$ cat src/rtl/calc_alu_sequencer.sv
// Multi-cycle controller for the calculator's shared 4-bit adder: sequences
// ADD, SUB (two's complement, signed 8-bit result) and MUL (shift-add) over one start/done handshake.
module calc_alu_sequencer #(
  parameter int MUL_STEPS = 4
) (
  input  logic       clk,
  input  logic       rst,
  input  logic       start,
  input  logic [1:0] op,
  input  logic [3:0] a,
  input  logic [3:0] b,
  output logic       busy,
  output logic       done,
  output logic       err,
  output logic [7:0] result,
  output logic [3:0] add_a,
  output logic [3:0] add_b,
  input  logic [7:0] add_sum
);

  localparam int CNT_W = (MUL_STEPS > 1) ? $clog2(MUL_STEPS) : 1;

  localparam logic [1:0] OP_ADD = 2'b00;
  localparam logic [1:0] OP_SUB = 2'b01;
  localparam logic [1:0] OP_MUL = 2'b10;
  localparam logic [1:0] OP_ILL = 2'b11;

  typedef enum logic [2:0] {
    S_IDLE,
    S_SETUP,
    S_ADD,
    S_SUB1,
    S_SUB2,
    S_MUL,
    S_ILL
  } state_t;

  state_t r_state;
  state_t w_next_state;

  logic [1:0]       r_op;
  logic [3:0]       r_a;
  logic [3:0]       r_b;
  logic [4:0]       r_n;
  logic [3:0]       r_hi;
  logic [3:0]       r_lo;
  logic [CNT_W-1:0] r_cnt;
  logic             r_done;
  logic             r_err;
  logic [7:0]       r_result;

  logic       w_mul_last;
  logic       w_sub_nb;
  logic [7:0] w_sub_result;
  logic       w_unused;

  // The adder zero-extends its sum, so bits above the carry carry no information.
  assign w_unused = ^add_sum[7:5];

  assign w_mul_last   = (r_cnt == CNT_W'(MUL_STEPS - 1));
  // A carry out of either pass means A >= B, i.e. the difference is non-negative.
  assign w_sub_nb     = add_sum[4] | r_n[4];
  assign w_sub_result = w_sub_nb ? {4'h0, add_sum[3:0]} : {4'hF, add_sum[3:0]};

  assign busy   = (r_state != S_IDLE);
  assign done   = r_done;
  assign err    = r_err;
  assign result = r_result;

  always_comb begin
    // NOTE: every output of this block gets a default first so no path leaves one unassigned (no latch).
    w_next_state = r_state;
    add_a        = 4'd0;
    add_b        = 4'd0;
    case (r_state)
      S_IDLE: begin
        if (start) w_next_state = (op == OP_ILL) ? S_ILL : S_SETUP;
      end
      S_SETUP: begin
        case (r_op)
          OP_ADD:  w_next_state = S_ADD;
          OP_SUB:  w_next_state = S_SUB1;
          OP_MUL:  w_next_state = S_MUL;
          default: w_next_state = S_ILL;
        endcase
      end
      S_ADD: begin
        add_a        = r_a;
        add_b        = r_b;
        w_next_state = S_IDLE;
      end
      S_SUB1: begin
        add_a        = ~r_b;
        add_b        = 4'd1;
        w_next_state = S_SUB2;
      end
      S_SUB2: begin
        add_a        = r_a;
        add_b        = r_n[3:0];
        w_next_state = S_IDLE;
      end
      S_MUL: begin
        add_a = r_hi;
        add_b = r_lo[0] ? r_a : 4'd0;
        if (w_mul_last) w_next_state = S_IDLE;
      end
      S_ILL:   w_next_state = S_IDLE;
      default: w_next_state = S_IDLE;
    endcase
  end

  always_ff @(posedge clk) begin
    // NOTE: sequential state uses non-blocking assignments so every register sees pre-edge values.
    if (rst) begin
      r_state  <= S_IDLE;
      r_op     <= OP_ADD;
      r_a      <= 4'd0;
      r_b      <= 4'd0;
      r_n      <= 5'd0;
      r_hi     <= 4'd0;
      r_lo     <= 4'd0;
      r_cnt    <= '0;
      r_done   <= 1'b0;
      r_err    <= 1'b0;
      r_result <= 8'h00;
    end else begin
      r_state <= w_next_state;
      r_done  <= 1'b0;
      case (r_state)
        S_IDLE: begin
          if (start) begin
            r_op <= op;
            r_a  <= a;
            r_b  <= b;
          end
        end
        S_SETUP: begin
          r_hi  <= 4'd0;
          r_lo  <= r_b;
          r_cnt <= '0;
        end
        S_ADD: begin
          r_result <= {3'b000, add_sum[4:0]};
          r_done   <= 1'b1;
          r_err    <= 1'b0;
        end
        S_SUB1: r_n <= add_sum[4:0];
        S_SUB2: begin
          r_result <= w_sub_result;
          r_done   <= 1'b1;
          r_err    <= 1'b0;
        end
        S_MUL: begin
          // Partial product shifts right one place per step; LSB of HI falls into LO.
          r_hi  <= add_sum[4:1];
          r_lo  <= {add_sum[0], r_lo[3:1]};
          r_cnt <= r_cnt + CNT_W'(1);
          if (w_mul_last) begin
            r_result <= {add_sum[4:0], r_lo[3:1]};
            r_done   <= 1'b1;
            r_err    <= 1'b0;
          end
        end
        S_ILL: begin
          r_result <= 8'h00;
          r_done   <= 1'b1;
          r_err    <= 1'b1;
        end
        default: ;
      endcase
    end
  end

endmodule
$ cat config.mk
export PLATFORM = asap7
export DESIGN_NAME = calc_alu_sequencer
export DESIGN_NICKNAME = d
export VERILOG_FILES = /design/src/rtl/calc_alu_sequencer.sv
export SDC_FILE = /design/constraint.sdc
export NUM_CORES = 1
export LEC_CHECK = 0
export ABC_AREA = 1
export BUFFER_PORTS_ARGS = -buffer_cell BUFx2_ASAP7_75t_R
export CAP_MARGIN = 20
export CORE_AREA = 1.2 1.2 11.5 7.7
export CORNER = TC
export CTS_CLUSTER_DIAMETER = 50
export DETAILED_ROUTE_END_ITERATION = 16
export DIE_AREA = 0 0 12.7 8.9
export PLACE_DENSITY = 0.69
export SYNTH_ARGS = -nofsm -noshare
export SYNTH_HDL_FRONTEND = slang
export SYNTH_SLANG_ARGS = --single-unit
$ cat constraint.sdc
# times in ps, capacitances in fF
create_clock -name clk -period 610 [get_ports clk]
set_clock_uncertainty 10 [all_clocks]
set_input_delay 0 -clock clk [delete_from_list [all_inputs] [get_ports clk]]
set_output_delay 0 -clock clk [all_outputs]
set_load 0.5 [all_outputs]
==> metrics.cfg, run 1 <==
[run_status]
outcome=finished clean

[finish]
synthToLayoutAreaGrowth_pct=24.34
final_util_pct=60.98
layout_common_cells=BUFx2, DFFHQNx1, NAND2x1
mostFrequentLayoutCell=BUFx2
drive_gt1_share_pct=43.69
diodes=0
finalNetCount=345
fin_area_um2=38.65

[routing]
first_iter_violations=15
routed_wirelength_um=585
drc=0
wire_per_inst_um=1.577
avgViaCountPerCell=6.237
dr.pass1.iters=2
wl_m2_um=281
wl_m3_um=245
m4_length_um=37
vias=2314
antenna_left=0

[critical_path]
path_class=flip-flop to flip-flop
regToRegEndpoint=r_b[0]$_SDFFE_PP0P_
rrSetupSlack_ps=206
r2r-start=r_state[2]$_SDFFE_PP0P_
end_kind=flip-flop
critPathLaunch=r_state[2]$_SDFFE_PP0P_
critical_path_arrival_ps=436
cp_max_fo=20
reg2regPathDepth=7
worstSetupEndpoint=r_b[0]$_SDFFE_PP0P_
critical_path.startpoint_type=flip-flop
crit_required_ps=643

[timing]
fmax_mhz=2477
hold_violations=0
tns_ps=0
slew_viol_final=0
maxSlewHeadroom_pct=42.13
rsz0062_at_grt=false
setup_viol=0
layout_min_cycle_time_ps=403.7
worst_pin_slew_ps=185.2
layout_worst_path_cycle_share_pct=66.19
fin_hold_ws_ps=1.946

[yosys]
ys_ff_latch=38
synth_area_leaders=DFFHQNx1, NAND2x1, AOI21x1, NOR2x1, OAI21x1
synthCells=237
synth_ff_type=DFFHQNx1
synth_nets=258
ys_seq_area_share_pct=35.65
synth_top_area_share_pct=35.65
synth_cell_types=27
yosysWarnings=1
synth.avg_cell_area_um2=0.1312
synth.largest_area_cell=DFFHQNx1
synthArstFlopShare_pct=0
syn_area_um2=31.09

[floorplan]
core_area_um2=63.38
dieWidth_um=12.70
ioPinCount=40
row_count=23
fp.dieH_um=8.900
die-area_um2=113.0
start_util_pct=49.05

[global_routing]
gr-usage-all-layers_pct=6.645
grt.overflow.total=0
grt_pass1_wl_um=971
grt_max_degree=26
grt_pass1_vias=2159

[cts]
clkLatencyLatePin_ps=53
clkSinkCount=38
cts_max_path_buffers=2
ctsHtreeMaxLevel=2
cts.clk_slew.worst_paths_ps=35
cts_setup_buffers=0
cts_made_buffers=5
cts_tree=done
ctsResizeCount=0
clockRootBuffer=BUFx2

[placed_design]
dpl_cell_area_um2=33.85
routabilityCongestion=0.5224
port_buffers=36
dpl.hpwl_um=442.2

[power]
power.density_mw_per_mm2=7085
total_power_uw=273.8
leakagePower_nw=33.18
peakVddDrop_uv=3214

[min_path]
hold_depth=6
min_path_type=primary input to flip-flop

[job]
maxCapViolations=0

[per-stage QoR]
step                      setup WS (ps)  cells
final                             206.3    371
after global routing              190.7    371
after CTS                         208.6    369
after detailed placement          233.3    307
after global placement            236.8    307
after floorplan                   364.6    237
[cell type report]
type / instances / area (µm²)
clock buffer: 8 / 0.7144
tap: 46 / 1.341
multi-input combinational: 162 / 17.67
sequential: 38 / 11.08
fill: 376 / 24.73
inverter: 25 / 1.137
timing repair buffer: 92 / 6.707
[power by group]
part           total (mW)  leakage, nW  switching (mW)  internal, mW
clock              0.0419        0.750          0.0246        0.0173
combinational       0.117         24.0          0.0679        0.0493
sequential          0.115         8.47          0.0161        0.0987
total               0.274         33.2           0.109         0.165
[how the worst min path moves through the flow]
stage                    start                endpoint  slack (ps)
floorplan                 b[0]     r_b[0]$_SDFFE_PP0P_          -3
global placement          b[0]     r_b[0]$_SDFFE_PP0P_          17
detailed placement        b[0]     r_b[0]$_SDFFE_PP0P_          17
CTS                 add_sum[4]  result[4]$_SDFFE_PP0P_        0.04
global route              b[2]     r_b[2]$_SDFFE_PP0P_         0.3
finish                    b[1]     r_b[1]$_SDFFE_PP0P_           2
[layer usage]
metal / track usage, % / vias up / part of all wire (%)
M3: 11.58 / 83 / 42
M2: 16.53 / 1252 / 48
M6: 0 / 0 / 0
M1: - / 953 / -
M4: 2.265 / 26 / 6.3
M5: 1.950 / 0 / 3.6
M7: 0 / - / 0
[synthesized netlist by cell type (4+ instances only)]
cell,n
AO21x1,11
AOI21x1,22
BUFx2,6
BUFx6f,4
DFFHQNx1,38
INVx1,23
NAND2x1,34
NAND3x1,4
NOR2x1,20
NOR2x2,11
OA211x2,5
OA21x2,11
OA22x2,6
OAI21x1,15
OR3x1,10
[flip-flops by register name (all words and copies together), names as in the netlist]
signal   flops
err          1
r_hi         4
r_op         2
r_n          5
r_cnt        2
r_lo         4
r_state      3
result       8
r_b          4
r_a          4
done         1
[worst max-delay path, cell delays in order, from the launching register on]
cell	delay, ps
DFFHQNx1	104
INVx1	60
NOR2x1	35
NAND2x1	91
OAI21x1	23
BUFx2	27
AOI21x1	11
BUFx2	23
[cell families after synthesis]
group                     after synthesis  share of synthesized area [%]
and+or+nand+nor                        88                          29.46
AOI/OAI and AO/OA                      73                          26.88
DFF                                    38                          35.65
buffers and inverters                  37                          7.505
xor gates and xnor gates                1                         0.5159
[repair_timing]
| item | in CTS | in global routing |
|---|---|---|
| hold endpoints to repair | 35 | 2 |
| endpoints found under the setup margin | 0 | 0 |
| hold buffers | 54 | 2 |
(Power assumes the default switching activity.)
==> run 2, diff against run 1 <==
--- a/config.mk
+++ b/config.mk
@@ -13,7 +13,7 @@
 export CTS_CLUSTER_DIAMETER = 50
 export DETAILED_ROUTE_END_ITERATION = 16
 export DIE_AREA = 0 0 12.7 8.9
-export PLACE_DENSITY = 0.69
+export PLACE_DENSITY = 0.71
 export SYNTH_ARGS = -nofsm -noshare
 export SYNTH_HDL_FRONTEND = slang
 export SYNTH_SLANG_ARGS = --single-unit
==> constraint.sdc (replaced) <==
# times in ps, capacitances in fF
create_clock -name clk -period 348 [get_ports clk]
set_clock_uncertainty 10 [all_clocks]
set_input_delay 0 -clock clk [delete_from_list [all_inputs] [get_ports clk]]
set_output_delay 0 -clock clk [all_outputs]
set_load 0.5 [all_outputs]
==> run 2 against run 1 <==
  * Cell area is 2.8% higher
  * Utilization is 1.7 points higher
  * Setup slack worse by 190 ps
  * Largest power group unchanged
  * Cell count is 3.2% higher
  * Sequential power is 69% higher
  * Largest cell class unchanged
  * Combinational power is 88% higher
  * Highest routed layer unchanged
==> metrics.cfg, run 2 (synthesis results as in run 1) <==
[critical_path]
crit_required_ps=382
path_class=flip-flop to flip-flop
critical_path_arrival_ps=365
cp_max_fo=20
critical_path.startpoint_type=flip-flop
critPathLaunch=r_state[0]$_SDFFE_PP0P_
r2r-start=r_state[0]$_SDFFE_PP0P_
end_kind=flip-flop

[timing]
slew_viol_final=0
fin_hold_ws_ps=1.058
worst_pin_slew_ps=128.6
setup_viol=0
layout_worst_path_cycle_share_pct=95.11
hold_violations=0
layout_min_cycle_time_ps=331.0
tns_ps=0
fmax_mhz=3021
maxSlewHeadroom_pct=59.80
rsz0062_at_grt=false

[power]
pwr-share-comb_pct=44.0
clockPowerShare_pct=17.1
switching_share_pct=39.07
total_power_uw=499.3
leakagePower_nw=34.85
power_switching_uw=195.1
pwr-share-seq_pct=38.9
peakVddDrop_uv=6306
power.density_mw_per_mm2=12560
internal_power_uw=304.2

[cts]
clkSinkCount=38
cts_max_path_buffers=2
clkLatencyLatePin_ps=55
cts_tree=done
cts.clk_slew.worst_paths_ps=36
clockRootBuffer=BUFx2
ctsHoldBuffers=57
ctsHtreeMaxLevel=2
cts_setup_buffers=0
cts_made_buffers=5
ctsResizeCount=0

[floorplan]
start_util_pct=49.05
die-area_um2=113.0
dieWidth_um=12.70
core_area_um2=63.38
row_count=23
fp.dieH_um=8.900
ioPinCount=40

[placed_design]
port_buffers=36
routabilityCongestion=0.5405
dpl.hpwl_um=456.2

[finish]
mostFrequentLayoutCell=BUFx2
drive_gt1_share_pct=45.70
layout_common_cells=BUFx2, DFFHQNx1, NAND2x1
final_util_pct=62.71
diodes=0
largest_reg_flops=8
finalNetCount=357
synthToLayoutAreaGrowth_pct=27.86

[global_routing]
grt_pass1_wl_um=995
grt.overflow.total=0
grt_pass1_vias=2208
gr-usage-all-layers_pct=6.823
grt_max_degree=25

[routing]
drc=0
dr.pass1.iters=4
wire_per_inst_um=1.603
routed_wirelength_um=614
wl_m2_um=279
antenna_left=0
m4_length_um=49
vias=2373
wl_m3_um=264
first_iter_violations=19
avgViaCountPerCell=6.196

[run_status]
outcome=finished clean

[job]
maxCapViolations=0

[min_path]
min_path_type=primary input to flip-flop
worstHoldStart=b[1]

-- run 2: changes by cell type in the layout (fill, tap and decap cells not counted) --
cell    before  now
BUFx4f       3    0
BUFx2       97  103
INVx3        1    2
BUFx3        0    6
BUFx10       0    2
-- run 2: critical path, cell delays in order, from the launching register on --
cell	delay, ps
DFFHQNx1	92
NAND2x1	52
NOR2x1	28
NAND2x1	16
BUFx3	41
OAI21x1	16
BUFx2	26
AOI21x1	12
BUFx2	21
-- run 2: cell type report --
class	instances	area, µm²
timing repair buffer	104	7.669
fill	383	23.63
tap	46	1.341
clock buffer	7	0.7727
clock inverter	1	0.07290
inverter	25	1.137
multi-input combinational	162	17.67
sequential	38	11.08
-- run 2: worst paths after layout --
kind	cells past startpoint	to	slack (ps)
hold reg to reg	1	r_b[1]$_SDFFE_PP0P_	41
setup reg to reg	8	r_b[2]$_SDFFE_PP0P_	17
hold / removal	6	r_b[1]$_SDFFE_PP0P_	1
setup / recovery	8	r_b[2]$_SDFFE_PP0P_	17
-- run 2: power by group through the flow --
| stage | Clock, mW | Sequential (mW) | Combinational, mW |
|---|---|---|---|
| finish | 0.0852 | 0.194 | 0.220 |
| global route | 0.0897 | 0.196 | 0.232 |
| CTS | 0.0852 | 0.195 | 0.220 |
| detailed placement | 0 | 0.201 | 0.202 |
| global placement | 0 | 0.201 | 0.200 |
| floorplan | 0 | 0.197 | 0.175 |
-- run 2: through the flow --
step                      instance area [µm²]  instances  setup slack, ps
after global routing                    39.75        383            4.289
after CTS                               39.38        378            21.83
after detailed placement                34.38        313            41.74
final                                   39.75        383            17.03
after global placement                  34.38        313            46.30
after floorplan                         31.08        237            102.6
-- run 2: routing by layer --
metal	vias up	share of wire (%)	GRT usage, %
M7	-	0	0
M6	0	0	0
M5	0	3.6	1.987
M4	27	8.0	2.334
M3	117	43	11.81
M2	1253	45	17.10
M1	976	-	-
==> run 3, diff against run 2 <==
==> config.mk (replaced) <==
export PLATFORM = asap7
export DESIGN_NAME = calc_alu_sequencer
export DESIGN_NICKNAME = d
export VERILOG_FILES = /design/src/rtl/calc_alu_sequencer.sv
export SDC_FILE = /design/constraint.sdc
export NUM_CORES = 1
export LEC_CHECK = 0
export ABC_AREA = 1
export BUFFER_PORTS_ARGS = -buffer_cell BUFx4_ASAP7_75t_R
export CAP_MARGIN = 20
export CORE_AREA = 1.2 1.2 13.5 8.8
export CORNER = TC
export CTS_CLUSTER_DIAMETER = 50
export DETAILED_ROUTE_END_ITERATION = 16
export DIE_AREA = 0 0 14.7 10
export PLACE_DENSITY = 0.54
export SYNTH_ARGS = -nofsm -noshare
export SYNTH_HDL_FRONTEND = slang
export SYNTH_SLANG_ARGS = --single-unit
==> run 3 against run 2 <==
  * Critical path type is now flip-flop to primary output
  * Sequential cell count unchanged
  * Combinational power up 4%
  * First-iteration DRC count rose to 4.4 times the previous value
  * Register-to-register slack better by 18 ps
  * Routed wire length up 6.2%
  * Die area up 30%
==> metrics.cfg, run 3 (synthesis results as in run 1) <==
[run_status]
outcome=finished clean

[finish]
diodes=0
synthToLayoutAreaGrowth_pct=28.66
layout_common_cells=BUFx2, BUFx4, DFFHQNx1
fin_area_um2=39.99
finalNetCount=344
largest_reg_flops=8
drive_gt1_share_pct=43.52
mostFrequentLayoutCell=BUFx2

[global_routing]
grt_pass1_wl_mm=1.064
top_usage_layer=M2
grt_use_m4_pct=2.288
grt_pass1_vias=2178
gr-usage-all-layers_pct=5.847
grtUsagem2_pct=15.71
grt.overflow.total=0
use_m3_pct=9.151
grt_max_degree=21

[floorplan]
die-area_um2=147.0
row_count=27
ioPinCount=40
dieWidth_um=14.70
core_area_um2=89.36
start_util_pct=34.79
fp.dieH_um=10

[cts]
clkSinkCount=38
cts_max_path_buffers=2
cts_setup_buffers=0
cts_made_buffers=5
ctsHoldBuffers=49
cts.clk_slew.worst_paths_ps=25
clkLatencyLatePin_ps=57
clockRootBuffer=BUFx4
ctsResizeCount=0
cts_tree=done
ctsHtreeMaxLevel=2

[critical_path]
critical_path.startpoint_type=flip-flop
crit_slowest_cell=DFFHQNx1
rrSetupSlack_ps=35
end_kind=primary output
critical_path_arrival_ps=316
cp_max_fo=10
path_cells=NOR2x2 -> NAND2x2 -> BUFx3 -> OA22x2 -> OAI21x1 -> BUFx4
max_stage_delay_ps=92
path_class=flip-flop to primary output
crit_required_ps=338

[timing]
rsz0062_at_grt=false
fmax_mhz=3070
maxSlewHeadroom_pct=58.61
hold_violations=0
layout_worst_path_cycle_share_pct=93.62
worst_pin_slew_ps=132.4
setup_viol=0
tns_ps=0
slew_viol_final=0
layout_min_cycle_time_ps=325.8

[routing]
wire_per_inst_um=1.725
routed_wirelength_um=652
first_iter_violations=83
vias=2312
antenna_left=0
dr.pass1.iters=2
avgViaCountPerCell=6.116
drc=0

[placed_design]
routabilityCongestion=0.5344
dpl_cell_area_um2=35.66
port_buffers=36
dpl.hpwl_um=483.8

[job]
maxCapViolations=0

[min_path]
min_path_type=primary input to flip-flop

[power]
leakagePower_nw=35.99
power.density_mw_per_mm2=12570
peakVddDrop_uv=2647

-- run 3: changes by cell type in the layout (fill, tap and decap cells not counted), sizes merged --
cell	previous run	this run
INV	26	28
BUF	111	96
-- run 3: final cells by class --
type	instances	area (µm²)
Clock buffer	5	0.5103
Clock inverter	3	0.2479
Fill cell	462	49.37
Inverter	25	1.137
Multi-Input combinational cell	162	17.67
Sequential cell	38	11.08
Tap cell	54	1.575
Timing Repair Buffer	91	7.771
-- run 3: where the power goes --
part | switching (mW) | total [mW] | internal, mW | leakage, nW
Clock | 0.0495 | 0.0798 | 0.0303 | 0.878
Sequential | 0.0219 | 0.195 | 0.173 | 8.47
Combinational | 0.128 | 0.228 | 0.0998 | 26.6
-- run 3: routing by layer --
metal / wire length, µm / share of wire [%] / vias up
M7: 0 / 0 / -
M6: 0 / 0 / 0
M5: 18 / 2.8 / 0
M4: 43 / 6.6 / 27
M3: 264 / 40 / 87
M2: 326 / 50 / 1248
M1: - / - / 950
-- run 3: final timing paths --
check,cells past startpoint,to,startpoint
max reg2reg,7,r_b[2]$_SDFFE_PP0P_,r_state[0]$_SDFFE_PP0P_
min reg2reg,1,r_b[2]$_SDFFE_PP0P_,r_b[2]$_SDFFE_PP0P_
max,6,add_a[0],r_state[0]$_SDFFE_PP0P_
min,5,r_state[2]$_SDFFE_PP0P_,start
-- run 3: per-stage QoR --
| step | std cells | hold slack, ps | worst slack, ps | util (%) | power, mW |
|---|---|---|---|---|---|
| global route | 378 | 1.727 | 11.56 | 44.75 | 0.5238 |
| CTS | 378 | 1.389 | 24.27 | 44.75 | 0.5057 |
| detailed placement | 321 | 23.79 | 53.52 | 39.91 | 0.4159 |
| finish | 378 | 2.137 | 22.22 | 44.75 | 0.5028 |
| floorplan | 237 | -2.865 | 102.6 | - | 0.3719 |
| global placement | 321 | 23.56 | 56.50 | 39.91 | 0.4156 |
-- run 3: critical path: cells and delay by family, from the launching register on --
| family | cells | cell delay, ps |
|---|---|---|
| simple gates | 2 | 64 |
| compound gates | 2 | 42 |
| buf+inv | 2 | 58 |
| flops | 1 | 92 |
